File: src/rtl/mmio_machine_timer.sv
// mmio_machine_timer: memory-mapped RISC-V machine timer with 64-bit mtime/mtimecmp and level MTIP output
module mmio_machine_timer #(
   parameter logic [31:0] BASE_ADDRESS = 32'hFFFF_8000,
   parameter int unsigned PRESCALE     = 1
) (
   input  logic        clock,
   input  logic        reset,
   input  logic [31:0] bus_address,
   input  logic [31:0] bus_write_data,
   input  logic [3:0]  bus_byte_enable,
   input  logic        bus_read_enable,
   input  logic        bus_write_enable,
   output logic [31:0] bus_read_data,
   output logic        timer_interrupt
);
   localparam int PW = (PRESCALE > 1) ? $clog2(PRESCALE) : 1;
   localparam logic [PW-1:0] PMAX = PW'(PRESCALE - 1);
   logic [63:0]   mtime;
   logic [63:0]   mtimecmp;
   logic [31:0]   shadow_hi;
   logic [1:0]    ctrl;
   logic [PW-1:0] pcount;
   logic [2:0]    offset;
   logic          sel, wr, rd, tick, mtime_wr;
   logic          unused_addr;
   function automatic logic [31:0] merge(input logic [31:0] old, input logic [31:0] d, input logic [3:0] be);
      logic [31:0] r;
      r = old;
      for (int i = 0; i < 4; i++) if (be[i]) r[8*i +: 8] = d[8*i +: 8];
      return r;
   endfunction
   assign sel         = bus_address[31:5] == BASE_ADDRESS[31:5];
   assign offset      = bus_address[4:2];
   assign wr          = sel & bus_write_enable;
   assign rd          = sel & bus_read_enable;
   assign tick        = ctrl[0] & (pcount == PMAX);
   assign mtime_wr    = wr & ((offset == 3'd0) | (offset == 3'd1));
   assign unused_addr = ^bus_address[1:0];
   always_comb begin
      bus_read_data = '0;
      if (rd)
         case (offset)
            3'd0:    bus_read_data = mtime[31:0];
            3'd1:    bus_read_data = mtime[63:32];
            3'd2:    bus_read_data = mtimecmp[31:0];
            3'd3:    bus_read_data = mtimecmp[63:32];
            3'd4:    bus_read_data = {30'd0, ctrl};
            3'd5:    bus_read_data = shadow_hi;
            default: bus_read_data = '0;
         endcase
   end
   always_ff @(posedge clock) begin
      if (reset) begin
         mtime           <= '0;
         mtimecmp        <= '1;
         shadow_hi       <= '0;
         ctrl            <= '0;
         pcount          <= '0;
         timer_interrupt <= 1'b0;
      end else begin
         pcount <= ctrl[0] ? (tick ? '0 : pcount + PW'(1)) : '0;
         // a software write to either mtime half wins over the tick, so no stray carry lands
         if (mtime_wr) begin
            if (offset == 3'd0) mtime[31:0] <= merge(mtime[31:0], bus_write_data, bus_byte_enable);
            else                mtime[63:32] <= merge(mtime[63:32], bus_write_data, bus_byte_enable);
         end else if (tick) begin
            mtime <= mtime + 64'd1;
         end
         if (wr & (offset == 3'd2)) mtimecmp[31:0] <= merge(mtimecmp[31:0], bus_write_data, bus_byte_enable);
         if (wr & (offset == 3'd3)) mtimecmp[63:32] <= merge(mtimecmp[63:32], bus_write_data, bus_byte_enable);
         if (wr & (offset == 3'd4) & bus_byte_enable[0]) ctrl <= bus_write_data[1:0];
         if (rd & (offset == 3'd0)) shadow_hi <= mtime[63:32];
         timer_interrupt <= ctrl[1] & (mtime >= mtimecmp);
      end
   end
endmodule
File: config.mk
export PLATFORM = ihp-sg13g2
export DESIGN_NAME = mmio_machine_timer
export DESIGN_NICKNAME = d
export VERILOG_FILES = /design/src/rtl/mmio_machine_timer.sv
export SDC_FILE = /design/constraint.sdc
export NUM_CORES = 1
export LEC_CHECK = 0
export BUFFER_PORTS_ARGS = -buffer_cell sg13g2_buf_1
export CELL_PAD_IN_SITES_DETAIL_PLACEMENT = 1
export CELL_PAD_IN_SITES_GLOBAL_PLACEMENT = 2
export CORE_ASPECT_RATIO = 1.75
export CORE_MARGIN = 30
export CORE_UTILIZATION = 36
export DETAILED_ROUTE_END_ITERATION = 10
export GPL_ROUTABILITY_DRIVEN = 0
export HOLD_SLACK_MARGIN = 0.08
export PLACE_DENSITY = 0.79
export SETUP_SLACK_MARGIN = 0.2
export SLEW_MARGIN = 30
export SYNTH_ARGS = -nofsm -noshare
export SYNTH_HDL_FRONTEND = slang
export SYNTH_SLANG_ARGS = --single-unit
File: constraint.sdc
create_clock -name clock -period 1.97 [get_ports clock]
set_input_delay 0.197 -clock clock [delete_from_list [all_inputs] [get_ports clock]]
set_output_delay 0.197 -clock clock [all_outputs]
set_load 0.02 [all_outputs]
Yosys cells after proc, flatten, opt, wreduce, memory -nomap -nowiden
Cells that the tools add are included.
{"block": "word_totals", "in_bits": 72, "out_inout_bits": 33, "ff_bits": 164}
{"block": "op_classes", "n_reduce_logical": 19, "muxes": 10, "n_lt_le_gt_ge": 1, "n_bitwise": 13, "n_addsub": 2, "n_eq_ne": 12}
{"cell": "$pmux 32 s6", "n": 1}
{"cell": "$mux 64", "n": 2}
{"cell": "$mux 32", "n": 3}
{"cell": "$add 64x1->64 const B", "n": 1}
{"cell": "$ge 64x64->1", "n": 1}
{"cell": "$mux 8", "n": 4}
{"cell": "$eq 27x27->1 const B", "n": 1}
{"cell": "$reduce_and 3->1", "n": 8}
{"cell": "$reduce_and 2->1", "n": 8}
{"cell": "$and 1x1->1", "n": 10}
{"cell": "$ne 2x2->1 const B", "n": 5}
{"cell": "$eq 3x2->1 const B", "n": 2}
{"cell": "$eq 3x3->1 const B", "n": 2}
{"cell": "$eq 3x1->1 const B", "n": 1}
{"cell": "$logic_not 3->1", "n": 1}
{"cell": "$reduce_or 3->1", "n": 1}
{"cell": "$ne 2x1->1 const B", "n": 1}
{"cell": "$not 1->1", "n": 2}
{"cell": "$reduce_bool 2->1", "n": 1}
{"cell": "$add 1x1->1 const B", "n": 1}
{"cell": "$or 1x1->1", "n": 1}

Longest topological paths before layout
Gate-level depths: netlist of run 1.
{"block": "depth", "depth_word": 5, "ltp_mapped": 11, "mapped_depth_nobuf": 8}

Least setup slack after synthesis of run 1
OpenSTA, ideal clock, no wires.
{"block": "synth_timing", "kind": "reg-to-reg", "start": "register mtime[2]", "end": "register mtime[57]", "setup_ns": 0.139, "n_path_buf": 1, "arrival_time_ns": 1.724, "slack_ns": 0.107, "synth_period_minus_slack_ns": 1.863, "stages_incl_launch_ff": 10, "cell_sequence": "dfrbpq_1 -> buf_8 -> nand4_1 -> nor4_2 -> nand4_1 -> nor4_2 -> nand4_1 -> mux2_1 -> nor2_1 -> nor4_1"}
{"block": "synth_via", "elab_chain_len": 3}
{"element": "from (decl)", "line": "18", "text": "logic [63:0] mtime;"}
{"element": "from (signal assigned)", "line": "64", "text": "if (offset == 3'd0) mtime[31:0] <= merge(mtime[31:0], bus_write_data, bus_byte_enable);"}
{"element": "from (signal assigned)", "line": "67", "text": "mtime <= mtime + 64'd1;"}
{"element": "$add 64x1->64", "line": "67"}
{"element": "$mux 64", "line": "66", "text": "end else if (tick) begin"}
{"element": "$mux 64", "line": "63", "text": "if (mtime_wr) begin"}
No other way between the ends. The select of a mux whose other input is x is not followed.
A chain may end at the register's enable or synchronous reset.

Worst setup path after layout of run 1
{"block": "layout_timing", "start": "register mtime[9]", "end": "register mtime[56]"}
Same word-level chain as after synthesis.

==> reports/results.env, run 1 <==
GRT_SETUP_UNREPAIRED='yes'
POST-LAYOUT-TOTAL-POWER_W=0.00963
FAILED_CHECKS='fanout limit'
WORSTHOLDPATHTYPE='in2reg'
ROW_COUNT=84
WORST-R2R-SETUP-SLACK_NS=0.13
DETAILED_PLACE_HPWL_UM=53400
REG2REG_DEPTH=12
DRC_ERRORS=0
CELLPOWERDENSITY_nW_PER_UM2=355
SIGNAL_ARRIVAL_TIME_AT_THE_WORST_ENDPOINT_NS=2.02
CTS_MADE_BUFFERS=49
PLACEMENT_STAGE_CELL_AREA_UM2=23900
POST_ROUTE_CELLS_DRIVE_ABOVE_1_SHARE_PCT=12.1
DETAIL_ROUTE.ITER0.VIOLATIONS=874
YS_SEQ_ELEMENTS=164
STARTING_UTILIZATION_OF_THE_CORE_AREA_PCT=36.3
HOLD-PATH-ENDPOINT='mtime[15]'
CLOCK_SINKS=164
DIE_AREA_UM2=91700
HOLD_VIOL=0
RUN_STATUS='complete, but fails checks'
DRT-TOTAL-WL_UM=67000
CLOCK_PATH_BUFFERS=3
POST_DRT_WL_PER_CELL_UM=34.3
WORSTSETUPPATHTYPE='reg2reg'
CORE_REGION_UM2=57600
DIE_WIDTH_UM=242
FINAL.PERIOD_UTILIZATION_PCT=93.6
FINAL.SETUP_SKEW_NS=0.00765
CRITICAL_PATH.REG2REG.ENDPOINT='mtime[56]'
GROUTE.USAGE.OVERALL_PCT=9.52
TIMING.FINAL.CRIT_PERIOD_NS=1.84
FIN_NETS=2020
TRITONCTS_CLOCK_TREE='built'
GRT.OVERFLOW.TOTAL=0
TAPCELL.INSERTED=0
YS.WARNINGS.COUNT=1
CP_SLOWEST_STAGE_DELAY_NS=0.21
SYN_AVG_CELL_AREA_UM2=14.1
DPL.CELL_COUNT=1848
POWER.STATIC_LEAKAGE_nW=1860
YS_SEQ_AREA_SHARE_PCT=38.4
POST_DRT_VIA_CELL_RATIO=6.36
CRITPATHREQUIREDTIME_NS=2.15
AREA_GROWTH_SYN_TO_LAYOUT_PCT=30.0
WORST_HOLD_SLACK_NS=0.151
CRITICAL-PATH-TOP-DELAY-FAMILY='simple AND/OR/NAND/NOR gates'
PEAKVDDDROP_mV=14.8
DRTANTENNAVIOLNETS=0
TOTAL_VIA_COUNT_IN_THE_ROUTED_DESIGN=12407
WORST_SKEW_PAIR.LATE_LATENCY_NS=0.30
ACHIEVABLE_FREQUENCY_MHz=542
CP-START-KIND='flip-flop'
IO_PINS=105
GLOBAL_ROUTE_WIRE_LENGTH_BEFORE_REPAIR_UM=96100
NUMBER_OF_GLOBAL_ROUTE_VIAS_BEFORE_REPAIR=12035
SYNTH.LIB_CELLS_USED.DISTINCT=34
TIMING.SLEW.HEADROOM_PCT=86.0
TIMING.CRITICAL_PATH.SLOWEST_STAGE_CELL='sg13g2_nand4_1'
GRT_START_MAX_NET_PINS=17
ANTENNA_FOUND_INITIAL=0
HOLD-PATH-CELL-COUNT=3
DRT-METAL2-WL_UM=38400
DIE_Y_UM=379
REGTOREGSTARTPOINT='mtime[9]'
TIGHTEST_SLEW_NS=0.351
FANOUT_VIOLATIONS=1
HTREE_LEVELS=5
CLK_PIN_SLEW_NS=0.02
FINAL_CELL_AREA_UM2=27200
DR_WL_METAL4_UM=3880
ANTENNA-DIODE-COUNT=0
HOLDCRITSTARTPOINT='bus_write_data[15]'
TIMING.CRITICAL_PATH.FANOUT_MAX=3
REPORT.FINAL.SLEW_VIOL_COUNT=0
FINALSETUPVIOLATIONS=0
WORST_SETUP_PATH_END_KIND='flip-flop'
MAX_CAP_VIOLATIONS=0
CTS_ROOT_BUF='sg13g2_buf_16'
ROUTED-WL-METAL3_UM=24700
FINAL_CELL_COUNT_NO_FILL=1950
SYNTHESIS.AREA_UM2=20900
FIRSTDRTPASSITERS=4
TIMING.CRITICAL_PATH.BUF_INV=5
IO_BUFFERS=102
CRIT_CHAIN='nand4_1, nor4_2, buf_2, buf_1, nand4_1, buf_2, nor4_2, buf_1, buf_2, nand4_1, a21oi_2, nor4_2'
SYNTH_CELLS=1478
-- flip-flops by register name, indices dropped and copies added (netlist names) --
| signal | flops |
|---|---|
| timer_interrupt | 1 |
| mtimecmp | 64 |
| pcount | 1 |
| ctrl | 2 |
| mtime | 64 |
| shadow_hi | 32 |
-- metal layers --
layer / GRT usage [%] / vias up / share of wire [%]
Metal1: - / 6062 / -
Metal2: 27.1 / 5894 / 57
Metal3: 12.3 / 445 / 37
Metal4: 0.235 / 6 / 5.8
Metal5: 0 / - / 0.0060
-- area by class of cell --
type                       count  area (um^2)
inverter                      53          288
multi-input combinational   1102        11700
tie                          165         1200
clock buffer                  49         2220
sequential                   164         8040
clock inverter                 4         21.8
timing repair buffer         413         3680
fill                        4157        30400
-- cells in the final DEF, fill, tap and decap left out, types with 2 or more instances in the layout --
master / instances
sg13g2_mux2_1: 68
sg13g2_nor4_2: 15
sg13g2_inv_1: 57
sg13g2_a21oi_1: 120
sg13g2_nand4_1: 33
sg13g2_a22oi_1: 66
sg13g2_nor2_1: 94
sg13g2_nor2_2: 11
sg13g2_buf_8: 21
sg13g2_o21ai_1: 127
sg13g2_xnor2_1: 12
sg13g2_tiehi: 164
sg13g2_buf_2: 60
sg13g2_and4_1: 6
sg13g2_nor2b_1: 50
sg13g2_or3_1: 2
sg13g2_or2_1: 76
sg13g2_mux4_1: 17
sg13g2_and2_2: 9
sg13g2_nand3_1: 28
sg13g2_nor3_2: 13
sg13g2_buf_16: 50
sg13g2_buf_1: 304
sg13g2_dfrbpq_2: 5
sg13g2_and2_1: 19
sg13g2_xor2_1: 11
sg13g2_nand3b_1: 10
sg13g2_a21oi_2: 15
sg13g2_dfrbpq_1: 159
sg13g2_buf_4: 27
sg13g2_nor3_1: 23
sg13g2_nand2b_1: 56
sg13g2_and3_1: 4
sg13g2_nand2_2: 8
sg13g2_nand2_1: 150
sg13g2_a21o_1: 18
sg13g2_nor4_1: 15
sg13g2_a221oi_1: 24
-- cell usage after synthesis (all sizes together) --
| cell type | count | area share [%] |
|---|---|---|
| a21o | 18 | 1.1 |
| nor2 | 105 | 3.7 |
| a22oi | 66 | 3.4 |
| inv | 53 | 1.4 |
| nor3 | 36 | 1.6 |
| dfrbpq | 164 | 38 |
| and2 | 28 | 1.2 |
| or4 | 1 | 0.069 |
| nand3 | 28 | 1.2 |
| xnor2 | 12 | 0.83 |
| o21ai | 127 | 5.5 |
| nand4 | 33 | 1.7 |
| and3 | 4 | 0.24 |
| a21oi | 135 | 5.9 |
| and4 | 6 | 0.42 |
| nor2b | 51 | 2.2 |
| nand3b | 10 | 0.61 |
| nand2b | 56 | 2.4 |
| buf | 157 | 5.9 |
| mux2 | 68 | 5.9 |
| xor2 | 11 | 0.76 |
| mux4 | 17 | 3.1 |
| nand2 | 158 | 5.5 |
| a221oi | 24 | 1.7 |
| or3 | 2 | 0.12 |
| tielo | 1 | 0.035 |
| nor4 | 30 | 1.7 |
| or2 | 76 | 3.3 |
| tiehi | 1 | 0.035 |
-- worst min-delay path, delay by kind of cell --
family	cells	cell delay (ns)
buf+inv	1	0.12
simple gates	1	0.04
compound gates	1	0.06
-- metrics by stage --
stage / util (%) / TNS (ns) / worst slack (ns)
finish: 47.2 / 0 / 0.126
global route: 47.2 / 0 / 0.0354
CTS: 45.9 / 0 / 0.178
detailed placement: 41.5 / -0.254 / -0.0562
global placement: 41.5 / -0.155 / -0.0326
floorplan: - / 0 / 0.146
-- worst max-delay path by stage --
stage | start | to | cells past startpoint
floorplan | mtime[2] | mtime[57] | 9
global placement | mtime[12] | mtime[63] | 12
detailed placement | mtime[12] | mtime[63] | 12
CTS | mtime[3] | mtime[59] | 11
global route | mtime[12] | mtime[58] | 12
finish | mtime[9] | mtime[56] | 12
-- report_power, final --
part / internal [W] / switching, W / total (W)
logic: 0.0000972 / 0.000200 / 0.000298
registers: 0.00433 / 0.000000275 / 0.00433
clock network: 0.00361 / 0.00140 / 0.00501
-- repair_timing --
action                                  4_1_cts  5_1_grt
setup buffers                                18       31
hold buffers                                  0        0
pin swaps                                    27       67
gates resized for setup                      34       84
endpoints found under the setup margin       48       62
-- logic make-up after synthesis --
family | after synthesis | share of synthesized area, %
other | 2 | 0.0695
muxes | 85 | 9.00
buffers and inverters | 210 | 7.33
and+or+nand+nor | 624 | 26.0
AOI/OAI and AO/OA | 370 | 17.6
xor gates and xnor gates | 23 | 1.60
DFF | 164 | 38.4
(Power assumes the default switching activity.)
==> inputs of run 2 (changes only) <==
--- a/config.mk
+++ b/config.mk
@@ -5,7 +5,7 @@
 export SDC_FILE = /design/constraint.sdc
 export NUM_CORES = 1
 export LEC_CHECK = 0
-export BUFFER_PORTS_ARGS = -buffer_cell sg13g2_buf_1
+export BUFFER_PORTS_ARGS = -buffer_cell sg13g2_buf_2
 export CELL_PAD_IN_SITES_DETAIL_PLACEMENT = 1
 export CELL_PAD_IN_SITES_GLOBAL_PLACEMENT = 2
 export CORE_ASPECT_RATIO = 1.75
==> run 2 against run 1 <==
Against the previous run: the flow still finishes with violations (fanout limit); largest cell class unchanged; final cell count decreased by 0.67%; register-to-register slack about the same; highest routed layer unchanged; critical endpoint is now mtime[61]; via count decreased by 1.3%; power increased by 0.29%; die area unchanged.
==> reports/results.env, run 2 (synthesized netlist as in run 1, its figures left out) <==
RUN_STATUS='complete, but fails checks'  # unchanged
FAILED_CHECKS='fanout limit'  # unchanged
ACHIEVABLE_FREQUENCY_MHz=546  # was 542 MHz
MULTI_INPUT_AREA_UM2=11600  # was 11,700 um^2
DIE_Y_UM=379  # unchanged
TIMING.FINAL.CRIT_PERIOD_NS=1.83  # was 1.84 ns
HOLD_BUFFERS=0  # unchanged
TAPCELL.INSERTED=0  # unchanged
TRITONCTS_CLOCK_TREE='built'  # unchanged
CTS_ROOT_BUF='sg13g2_buf_16'  # unchanged
CLK_PIN_SLEW_NS=0.02  # about the same
FIN_SETUP_TNS_NS=0  # unchanged
WORSTHOLDPATHTYPE='in2reg'  # unchanged
P_INT_W=0.00804  # was 0.00803 W
STARTING_UTILIZATION_OF_THE_CORE_AREA_PCT=36.3  # unchanged
SIGNAL_ARRIVAL_TIME_AT_THE_WORST_ENDPOINT_NS=2.00  # was 2.02 ns
GRT_START_MAX_NET_PINS=17  # unchanged
TIGHTEST_SLEW_NS=0.376  # was 0.351 ns
WORST_SKEW_PAIR.LATE_LATENCY_NS=0.30  # about the same
HOLDCRITSTARTPOINT='reset'  # was bus_write_data[15]
GROUTE.USAGE.OVERALL_PCT=9.52  # unchanged
GRT.OVERFLOW.TOTAL=0  # unchanged
FIN_UTIL_PCT=47.2  # about the same
DR_WL_METAL4_UM=3390  # was 3880 um
CP-START-KIND='flip-flop'  # unchanged
SEQCELLAREA_UM2=8050  # was 8040 um^2
POST_DRT_WL_PER_CELL_UM=34.6  # was 34.3 um
ROUTED-WL-METAL3_UM=25200  # was 24,700 um
ROW_COUNT=84  # unchanged
WORST_SETUP_PATH_END_KIND='flip-flop'  # unchanged
DRT-METAL2-WL_UM=38400  # about the same
TOTAL_VIA_COUNT_IN_THE_ROUTED_DESIGN=12250  # was 12,407
POWER.SHARE.COMBINATIONAL_PCT=3.2  # was 3.1%
DPL.CELL_COUNT=1843  # was 1,848
SHARE_SEQ_OF_TOTAL_POWER_PCT=44.8  # was 44.9%
FILLER_CELL_COUNT=4114  # was 4,157
CRITPATHREQUIREDTIME_NS=2.13  # was 2.15 ns
WORST-R2R-SETUP-SLACK_NS=0.14  # was 0.13 ns
PEAKVDDDROP_mV=7.62  # was 14.8 mV
DETAILED_PLACE_HPWL_UM=53500  # was 53,400 um
ANTENNA-DIODE-COUNT=0  # unchanged
BIGGESTREGSBYFLOPS='mtime: 64 flops, mtimecmp: 64 flops, shadow_hi: 32 flops'  # unchanged
HOLD-PATH-ENDPOINT='mtime[36]'  # was mtime[15]
CELLPOWERDENSITY_nW_PER_UM2=355  # about the same
REPORT.FINAL.SLEW_VIOL_COUNT=0  # unchanged
POWER.STATIC_LEAKAGE_nW=1870  # was 1860 nW
BEGINNING_OF_THE_CRITICAL_PATH='mtime[33]'  # was mtime[9]
COMMONEST_CELLS_AFTER_ROUTING_FILL_AND_TAPS_ASIDE='193 x sg13g2_buf_1, 164 x sg13g2_tiehi, 157 x sg13g2_buf_2'  # was 304 x sg13g2_buf_1, 164 x sg13g2_tiehi, 159 x sg13g2_dfrbpq_1
GRT_SETUP_UNREPAIRED='yes'  # unchanged
DIE_WIDTH_UM=242  # unchanged
FINAL.PERIOD_UTILIZATION_PCT=93.0  # was 93.6%
GLOBAL_ROUTE_WIRE_LENGTH_BEFORE_REPAIR_UM=96400  # was 96,100 um
DRC_ERRORS=0  # unchanged
DR.MAX_LAYER_USED='Metal5'  # unchanged
HOLD_VIOL=0  # unchanged
CRITICAL_PATH.REG2REG.ENDPOINT='mtime[61]'  # was mtime[56]
FINAL.SETUP_SKEW_NS=0.0125  # was 0.00765 ns
POST_DRT_VIA_CELL_RATIO=6.32  # was 6.36
MAX_CAP_VIOLATIONS=0  # unchanged
DRT-TOTAL-WL_UM=67000  # about the same
AREA_GROWTH_SYN_TO_LAYOUT_PCT=30.1  # was 30.0%
FINALSETUPVIOLATIONS=0  # unchanged
HTREE_LEVELS=5  # unchanged
REGTOREGSTARTPOINT='mtime[33]'  # was mtime[9]
NUMBER_OF_GLOBAL_ROUTE_VIAS_BEFORE_REPAIR=12185  # was 12,035
DRTANTENNAVIOLNETS=0  # unchanged
CTS_MADE_BUFFERS=49  # unchanged
ANTENNA_FOUND_INITIAL=0  # unchanged
POST_ROUTE_CELLS_DRIVE_ABOVE_1_SHARE_PCT=16.6  # was 12.1%
REG2REG_DEPTH=13  # was 12
FINAL_CELL_COUNT_NO_FILL=1937  # was 1,950
FIRSTDRTPASSITERS=5  # was 4
DETAIL_ROUTE.ITER0.VIOLATIONS=824  # was 874
FANOUT_VIOLATIONS=1  # unchanged
IO_PINS=105  # unchanged
CLOCK_SINKS=164  # unchanged
TIMING.SLEW.HEADROOM_PCT=85.0  # was 86.0%
FIN_NETS=2007  # was 2,020
SWITCHINGPOWER_W=0.00162  # was 0.00160 W
DIE_AREA_UM2=91700  # unchanged
NET_SWITCHING_SHARE_OF_THE_TOTAL_POWER_PCT=16.7  # was 16.6%
P_CLK_SHARE_PCT=52.0  # about the same
TIMING.CRITICAL_PATH.FANOUT_MAX=3  # unchanged
WORSTSETUPPATHTYPE='reg2reg'  # unchanged
LAYOUT.CELLS.MOST_COMMON='sg13g2_buf_1'  # unchanged
CLOCK_PATH_BUFFERS=3  # unchanged
CORE_REGION_UM2=57600  # unchanged
IO_BUFFERS=102  # unchanged
HOLD-PATH-CELL-COUNT=2  # was 3
-- run 2: cell types whose count changed in the layout (fill, tap and decap cells not counted), moves of 4 or more --
| cell | before | now |
|---|---|---|
| sg13g2_nor3_1 | 23 | 27 |
| sg13g2_a21oi_1 | 120 | 127 |
| sg13g2_buf_8 | 21 | 25 |
| sg13g2_buf_1 | 304 | 193 |
| sg13g2_buf_2 | 60 | 157 |
| sg13g2_a21oi_2 | 15 | 8 |
| sg13g2_nor3_2 | 13 | 9 |
-- run 2: how the worst max path moves through the flow --
stage | end | slack (ns) | cells past startpoint
final | mtime[61] | 0.14 | 13
after global routing | mtime[57] | 0.007 | 12
after CTS | mtime[57] | 0.18 | 12
after detailed placement | mtime[46] | -0.04 | 12
after global placement | mtime[47] | -0.04 | 11
after floorplan | mtime[57] | 0.15 | 9
-- run 2: what timing repair did --
item / CTS / global route
cloned: 0 / 0
setup endpoints to repair: 49 / 65
setup buffers: 9 / 32
resized for setup: 23 / 70
pin swaps: 19 / 49
-- run 2: power by group through the flow --
stage | Sequential [W] | Combinational [W] | Clock [W]
finish | 0.00433 | 0.000309 | 0.00502
global route | 0.00433 | 0.000339 | 0.00519
CTS | 0.00433 | 0.000302 | 0.00505
detailed placement | 0.00436 | 0.000301 | 0
global placement | 0.00436 | 0.000298 | 0
floorplan | 0.00436 | 0.000157 | 0
-- run 2: through the flow --
step | cell area [um^2] | total power (W) | hold slack [ns] | setup WS [ns]
floorplan | 22100 | 0.00451 | 0.273 | 0.146
global placement | 24200 | 0.00465 | 0.283 | -0.0418
detailed placement | 24200 | 0.00466 | 0.290 | -0.0394
CTS | 26600 | 0.00967 | 0.0899 | 0.179
finish | 27200 | 0.00966 | 0.114 | 0.138
global route | 27200 | 0.00986 | 0.0989 | 0.00684
-- run 2: worst max-delay path, cell delays in order, from the launching register on --
cell and delay (ns):
sg13g2_dfrbpq_1 0.18, sg13g2_nand4_1 0.15, sg13g2_buf_4 0.12, sg13g2_nor3_2 0.07
sg13g2_buf_2 0.11, sg13g2_nand4_1 0.12, sg13g2_buf_4 0.13, sg13g2_nor4_2 0.14
sg13g2_buf_1 0.11, sg13g2_buf_1 0.08, sg13g2_nand4_1 0.14, sg13g2_mux2_1 0.18
sg13g2_nor2_2 0.04, sg13g2_nor4_2 0.12
-- run 2: layout make-up --
cell class,instances,area share (%)
timing repair buffer,400,13.9
sequential,164,29.6
tie,165,4.40
inverter,53,1.06
multi-input combinational,1102,42.8
clock inverter,4,0.0801
clock buffer,49,8.17
-- run 2: per-layer routing --
metal,vias up,GRT usage (%)
Metal4,2,0.635
Metal2,5820,26.1
Metal3,389,12.8
Metal5,-,0
Metal1,6039,-
==> inputs of run 3 (changes only) <==
--- a/config.mk
+++ b/config.mk
@@ -5,16 +5,17 @@
 export SDC_FILE = /design/constraint.sdc
 export NUM_CORES = 1
 export LEC_CHECK = 0
+export ABC_AREA = 1
 export BUFFER_PORTS_ARGS = -buffer_cell sg13g2_buf_2
 export CELL_PAD_IN_SITES_DETAIL_PLACEMENT = 1
 export CELL_PAD_IN_SITES_GLOBAL_PLACEMENT = 2
 export CORE_ASPECT_RATIO = 1.75
 export CORE_MARGIN = 30
-export CORE_UTILIZATION = 36
+export CORE_UTILIZATION = 34
 export DETAILED_ROUTE_END_ITERATION = 10
 export GPL_ROUTABILITY_DRIVEN = 0
 export HOLD_SLACK_MARGIN = 0.08
-export PLACE_DENSITY = 0.79
+export PLACE_DENSITY = 0.78
 export SETUP_SLACK_MARGIN = 0.2
 export SLEW_MARGIN = 30
 export SYNTH_ARGS = -nofsm -noshare
==> run 3 against run 2 <==
Against the previous run: the flow finishes with violations (fanout limit, setup timing); first-iteration DRC count increased by 3.0%; clock skew decreased by 0.00069 ns; hold slack gained 0.016 ns; power fell by 0.29%; critical path depth increased by 12; synthesized cell count rose by 3.7%; synthesized area decreased by 5.4%; critical path type unchanged; critical endpoint is now mtime[62].
==> reports/results.env, run 3 <==
RUN_STATUS='complete, but fails checks'  # unchanged
FAILED_CHECKS='fanout limit, setup timing'  # was fanout limit
ANTENNA_FOUND_INITIAL=0  # unchanged
PEAKVDDDROP_mV=33.2  # was 7.62 mV
HOLD-PATH-ENDPOINT='mtimecmp[42]'  # was mtime[36]
COMMONEST_CELLS_AFTER_ROUTING_FILL_AND_TAPS_ASIDE='269 x sg13g2_buf_1, 240 x sg13g2_nand2_1, 190 x sg13g2_inv_1'  # was 193 x sg13g2_buf_1, 164 x sg13g2_tiehi, 157 x sg13g2_buf_2
YS.FLOP_TYPE='sg13g2_dfrbpq_1'  # unchanged
SYNTH.MOST_COMMON_CELL='sg13g2_nand2_1'  # was sg13g2_dfrbpq_1
CLK_PIN_SLEW_NS=0.02  # about the same
POWER.STATIC_LEAKAGE_nW=1860  # was 1870 nW
POST_ROUTE_CELLS_DRIVE_ABOVE_1_SHARE_PCT=17.5  # was 16.6%
WORST_SKEW_PAIR.LATE_LATENCY_NS=0.30  # about the same
GROUTE.USAGE.OVERALL_PCT=9.54  # was 9.52%
YS.WARNINGS.COUNT=1  # unchanged
TIMING.CRITICAL_PATH.SLOWEST_STAGE_CELL='sg13g2_dfrbpq_2'  # was sg13g2_dfrbpq_1
WORST-R2R-SETUP-SLACK_NS=-0.73  # was 0.14 ns
CTS_MADE_BUFFERS=49  # unchanged
ACHIEVABLE_FREQUENCY_MHz=370  # was 546 MHz
FINALWORSTSETUPSLACK_NS=-0.732  # was 0.138 ns
GLOBAL_ROUTE_WIRE_LENGTH_BEFORE_REPAIR_UM=97800  # was 96,400 um
SYNTH.LIB_CELLS_USED.DISTINCT=33  # was 34
FINAL_CELL_AREA_UM2=27500  # was 27,200 um^2
HTREE_LEVELS=5  # unchanged
NUMBER_OF_GLOBAL_ROUTE_VIAS_BEFORE_REPAIR=12870  # was 12,185
WORST_HOLD_SLACK_NS=0.131  # was 0.114 ns
TIMING.CRITICAL_PATH.FANOUT_MAX=2  # was 3
DIE_Y_UM=379  # about the same
TIMING.FINAL.CRIT_PERIOD_NS=2.70  # was 1.83 ns
DIE_AREA_UM2=91800  # was 91,700 um^2
GRT_SETUP_UNREPAIRED='yes'  # unchanged
GRT_START_MAX_NET_PINS=17  # unchanged
CP_SLOWEST_STAGE_DELAY_NS=0.20  # was 0.18 ns
CRITICAL_PATH.REG2REG.ENDPOINT='mtime[62]'  # was mtime[61]
STARTING_UTILIZATION_OF_THE_CORE_AREA_PCT=34.2  # was 36.3%
LAYOUT.CELLS.MOST_COMMON='sg13g2_buf_1'  # unchanged
TIGHTEST_SLEW_NS=0.483  # was 0.376 ns
PLACEMENT_STAGE_CELL_AREA_UM2=23600  # was 24,200 um^2
SYN_AVG_CELL_AREA_UM2=12.9  # was 14.1 um^2
ROUTED-WL-METAL3_UM=25600  # was 25,200 um
POST-LAYOUT-TOTAL-POWER_W=0.00963  # was 0.00966 W
YS_SEQ_AREA_SHARE_PCT=40.7  # was 38.4%
CTS_ROOT_BUF='sg13g2_buf_16'  # unchanged
TOP_AREA_CELL_TYPE_SHARE_OF_THE_NETLIST_AREA_PCT=40.7  # was 38.4%
DR_WL_METAL4_UM=2810  # was 3390 um
DRTANTENNAVIOLNETS=0  # unchanged
POST_DRT_WL_PER_CELL_UM=31.7  # was 34.6 um
SYNTH.AREA.TOP_CELLS='sg13g2_dfrbpq_1 41%, sg13g2_nand2_1 9.7%, sg13g2_a21oi_1 8.3%, sg13g2_o21ai_1 5.6%, sg13g2_inv_1 5.5%'  # was sg13g2_dfrbpq_1 38%, sg13g2_mux2_1 5.9%, sg13g2_a21oi_1 5.9%, sg13g2_o21ai_1 5.5%, sg13g2_nand2_1 5.5%
CELLPOWERDENSITY_nW_PER_UM2=350  # was 355 nW/um^2
WORSTHOLDPATHTYPE='in2reg'  # unchanged
DRC_ERRORS=0  # unchanged
SYNTH_CELLS=1533  # was 1,478
IO_PINS=105  # unchanged
CORE_REGION_UM2=57800  # was 57,600 um^2
TAPCELL.INSERTED=0  # unchanged
FANOUT_VIOLATIONS=1  # unchanged
FINAL.SETUP_SKEW_NS=0.0118  # was 0.0125 ns
MAX_CAP_VIOLATIONS=0  # unchanged
REGTOREGSTARTPOINT='mtime[0]'  # was mtime[33]
IO_BUFFERS=102  # unchanged
CRITPATHREQUIREDTIME_NS=2.15  # was 2.13 ns
FINALSETUPVIOLATIONS=47  # was 0
TIMING.CRITICAL_PATH.BUF_INV=8  # was 5
YS_SEQ_ELEMENTS=164  # unchanged
SYNTHESIS.AREA_UM2=19800  # was 20,900 um^2
ANTENNA-DIODE-COUNT=0  # unchanged
CRITICAL-PATH-TOP-DELAY-FAMILY='simple AND/OR/NAND/NOR gates'  # unchanged
SYNTH_COMMON_CELLS='265 x sg13g2_nand2_1, 198 x sg13g2_inv_1, 181 x sg13g2_a21oi_1, 164 x sg13g2_dfrbpq_1, 123 x sg13g2_o21ai_1'  # was 164 x sg13g2_dfrbpq_1, 158 x sg13g2_nand2_1, 146 x sg13g2_buf_1, 135 x sg13g2_a21oi_1, 127 x sg13g2_o21ai_1
FIN_NETS=2184  # was 2,007
SIGNAL_ARRIVAL_TIME_AT_THE_WORST_ENDPOINT_NS=2.88  # was 2.00 ns
WORST_SETUP_PATH_END_KIND='flip-flop'  # unchanged
HOLD-PATH-CELL-COUNT=3  # was 2
TRITONCTS_CLOCK_TREE='built'  # unchanged
REPORT.FINAL.SLEW_VIOL_COUNT=0  # unchanged
HOLD_VIOL=0  # unchanged
DETAIL_ROUTE.ITER0.VIOLATIONS=849  # was 824
GRT.OVERFLOW.TOTAL=0  # unchanged
DRT-TOTAL-WL_UM=66900  # was 67,000 um
SYNTH_TOP_AREA_CELL='sg13g2_dfrbpq_1'  # unchanged
CLOCK_PATH_BUFFERS=3  # unchanged
TIMING.SLEW.HEADROOM_PCT=80.7  # was 85.0%
CLOCK_SINKS=164  # unchanged
HOLDCRITSTARTPOINT='bus_write_data[10]'  # was reset
DRT-METAL2-WL_UM=38600  # was 38,400 um
ROW_COUNT=84  # unchanged
FINAL.PERIOD_UTILIZATION_PCT=137  # was 93.0%
CP-START-KIND='flip-flop'  # unchanged
TOTAL_VIA_COUNT_IN_THE_ROUTED_DESIGN=12770  # was 12,250
POST_DRT_VIA_CELL_RATIO=6.04  # was 6.32
BIGGESTREGSBYFLOPS='mtime: 64 flops, mtimecmp: 64 flops, shadow_hi: 32 flops'  # unchanged
DIE_WIDTH_UM=242  # about the same
AREA_GROWTH_SYN_TO_LAYOUT_PCT=39.1  # was 30.1%
FIRSTDRTPASSITERS=5  # unchanged
WORSTSETUPPATHTYPE='reg2reg'  # unchanged
REG2REG_DEPTH=25  # was 13
FIN_UTIL_PCT=47.6  # was 47.2%
DETAILED_PLACE_HPWL_UM=53600  # was 53,500 um
## run 3: final cells by class
class,instances,area (um^2)
Fill cell,4228,30300
Multi-Input combinational cell,1061,10100
Sequential cell,164,8040
Timing Repair Buffer,467,4770
Clock buffer,49,2220
Tie cell,165,1200
Inverter,204,1160
Clock inverter,4,21.8
## run 3: where the power goes
group          total [W]  switching (W)  internal (W)
logic           0.000307       0.000216     0.0000907
registers        0.00433    0.000000139       0.00433
clock network    0.00500        0.00139       0.00361
## run 3: worst max-delay path by stage
| stage | start | endpoint | slack [ns] | depth (start not counted) |
|---|---|---|---|---|
| global placement | mtime[3] | mtime[54] | -0.49 | 20 |
| global route | mtime[1] | mtime[42] | -0.96 | 21 |
| detailed placement | mtime[3] | mtime[54] | -0.58 | 20 |
| floorplan | mtime[1] | mtime[60] | -0.50 | 20 |
| CTS | mtime[1] | mtime[54] | -0.63 | 20 |
| finish | mtime[0] | mtime[62] | -0.73 | 25 |
## run 3: metrics by stage
stage	std cells	setup TNS, ns	worst slack, ns
global placement	2016	-19.97	-0.490
detailed placement	2016	-23.98	-0.583
global route	2114	-36.07	-0.956
finish	2114	-24.56	-0.732
CTS	2091	-20.40	-0.634
floorplan	1696	-11.58	-0.501
## run 3: layer usage
layer | vias up | global-route usage [%] | share of wire, %
Metal1 | 6378 | - | -
Metal2 | 6009 | 26.1 | 58
Metal3 | 381 | 13.1 | 38
Metal4 | 2 | 0.311 | 4.2
Metal5 | - | 0 | 0.013
## run 3: kinds of logic (layout without fill, tap and decap cells)
kind of cell    count (synthesis)  after routing  synth area share, %
simple gates                  621            621                 26.3
compound gates                429            429                 22.0
buf+inv                       306            724                 10.2
flops                         164            164                 40.7
xor+xnor                       11             11                0.808
other cells                     2            165               0.0735
## run 3: worst reg2reg max path, stage delays in order, from the launching register on
cell and delay [ns]:
sg13g2_dfrbpq_2 0.20, sg13g2_nand2_2 0.06, sg13g2_nor3_2 0.10, sg13g2_nand4_1 0.11
sg13g2_buf_4 0.11, sg13g2_nor3_2 0.13, sg13g2_nand4_1 0.17, sg13g2_nor3_2 0.14
sg13g2_nand4_1 0.13, sg13g2_buf_2 0.11, sg13g2_buf_1 0.06, sg13g2_buf_1 0.06
sg13g2_buf_1 0.07, sg13g2_buf_1 0.06, sg13g2_buf_2 0.08, sg13g2_nor2_2 0.08
sg13g2_nand2_2 0.07, sg13g2_nor3_2 0.07, sg13g2_buf_2 0.13, sg13g2_nand4_1 0.12
sg13g2_nor2_1 0.08, sg13g2_nand3_1 0.13, sg13g2_nor2_2 0.09, sg13g2_a21oi_1 0.06
sg13g2_nand2b_1 0.09, sg13g2_a21oi_1 0.06
## run 3: timing repair
action                                 in CTS  in global routing
setup endpoints to repair                  90                108
hold buffers                                2                  0
endpoints found under the hold margin       2                  0
pin swaps                                  24                 35
gates resized for setup                    79                113
setup buffers                              20                 23
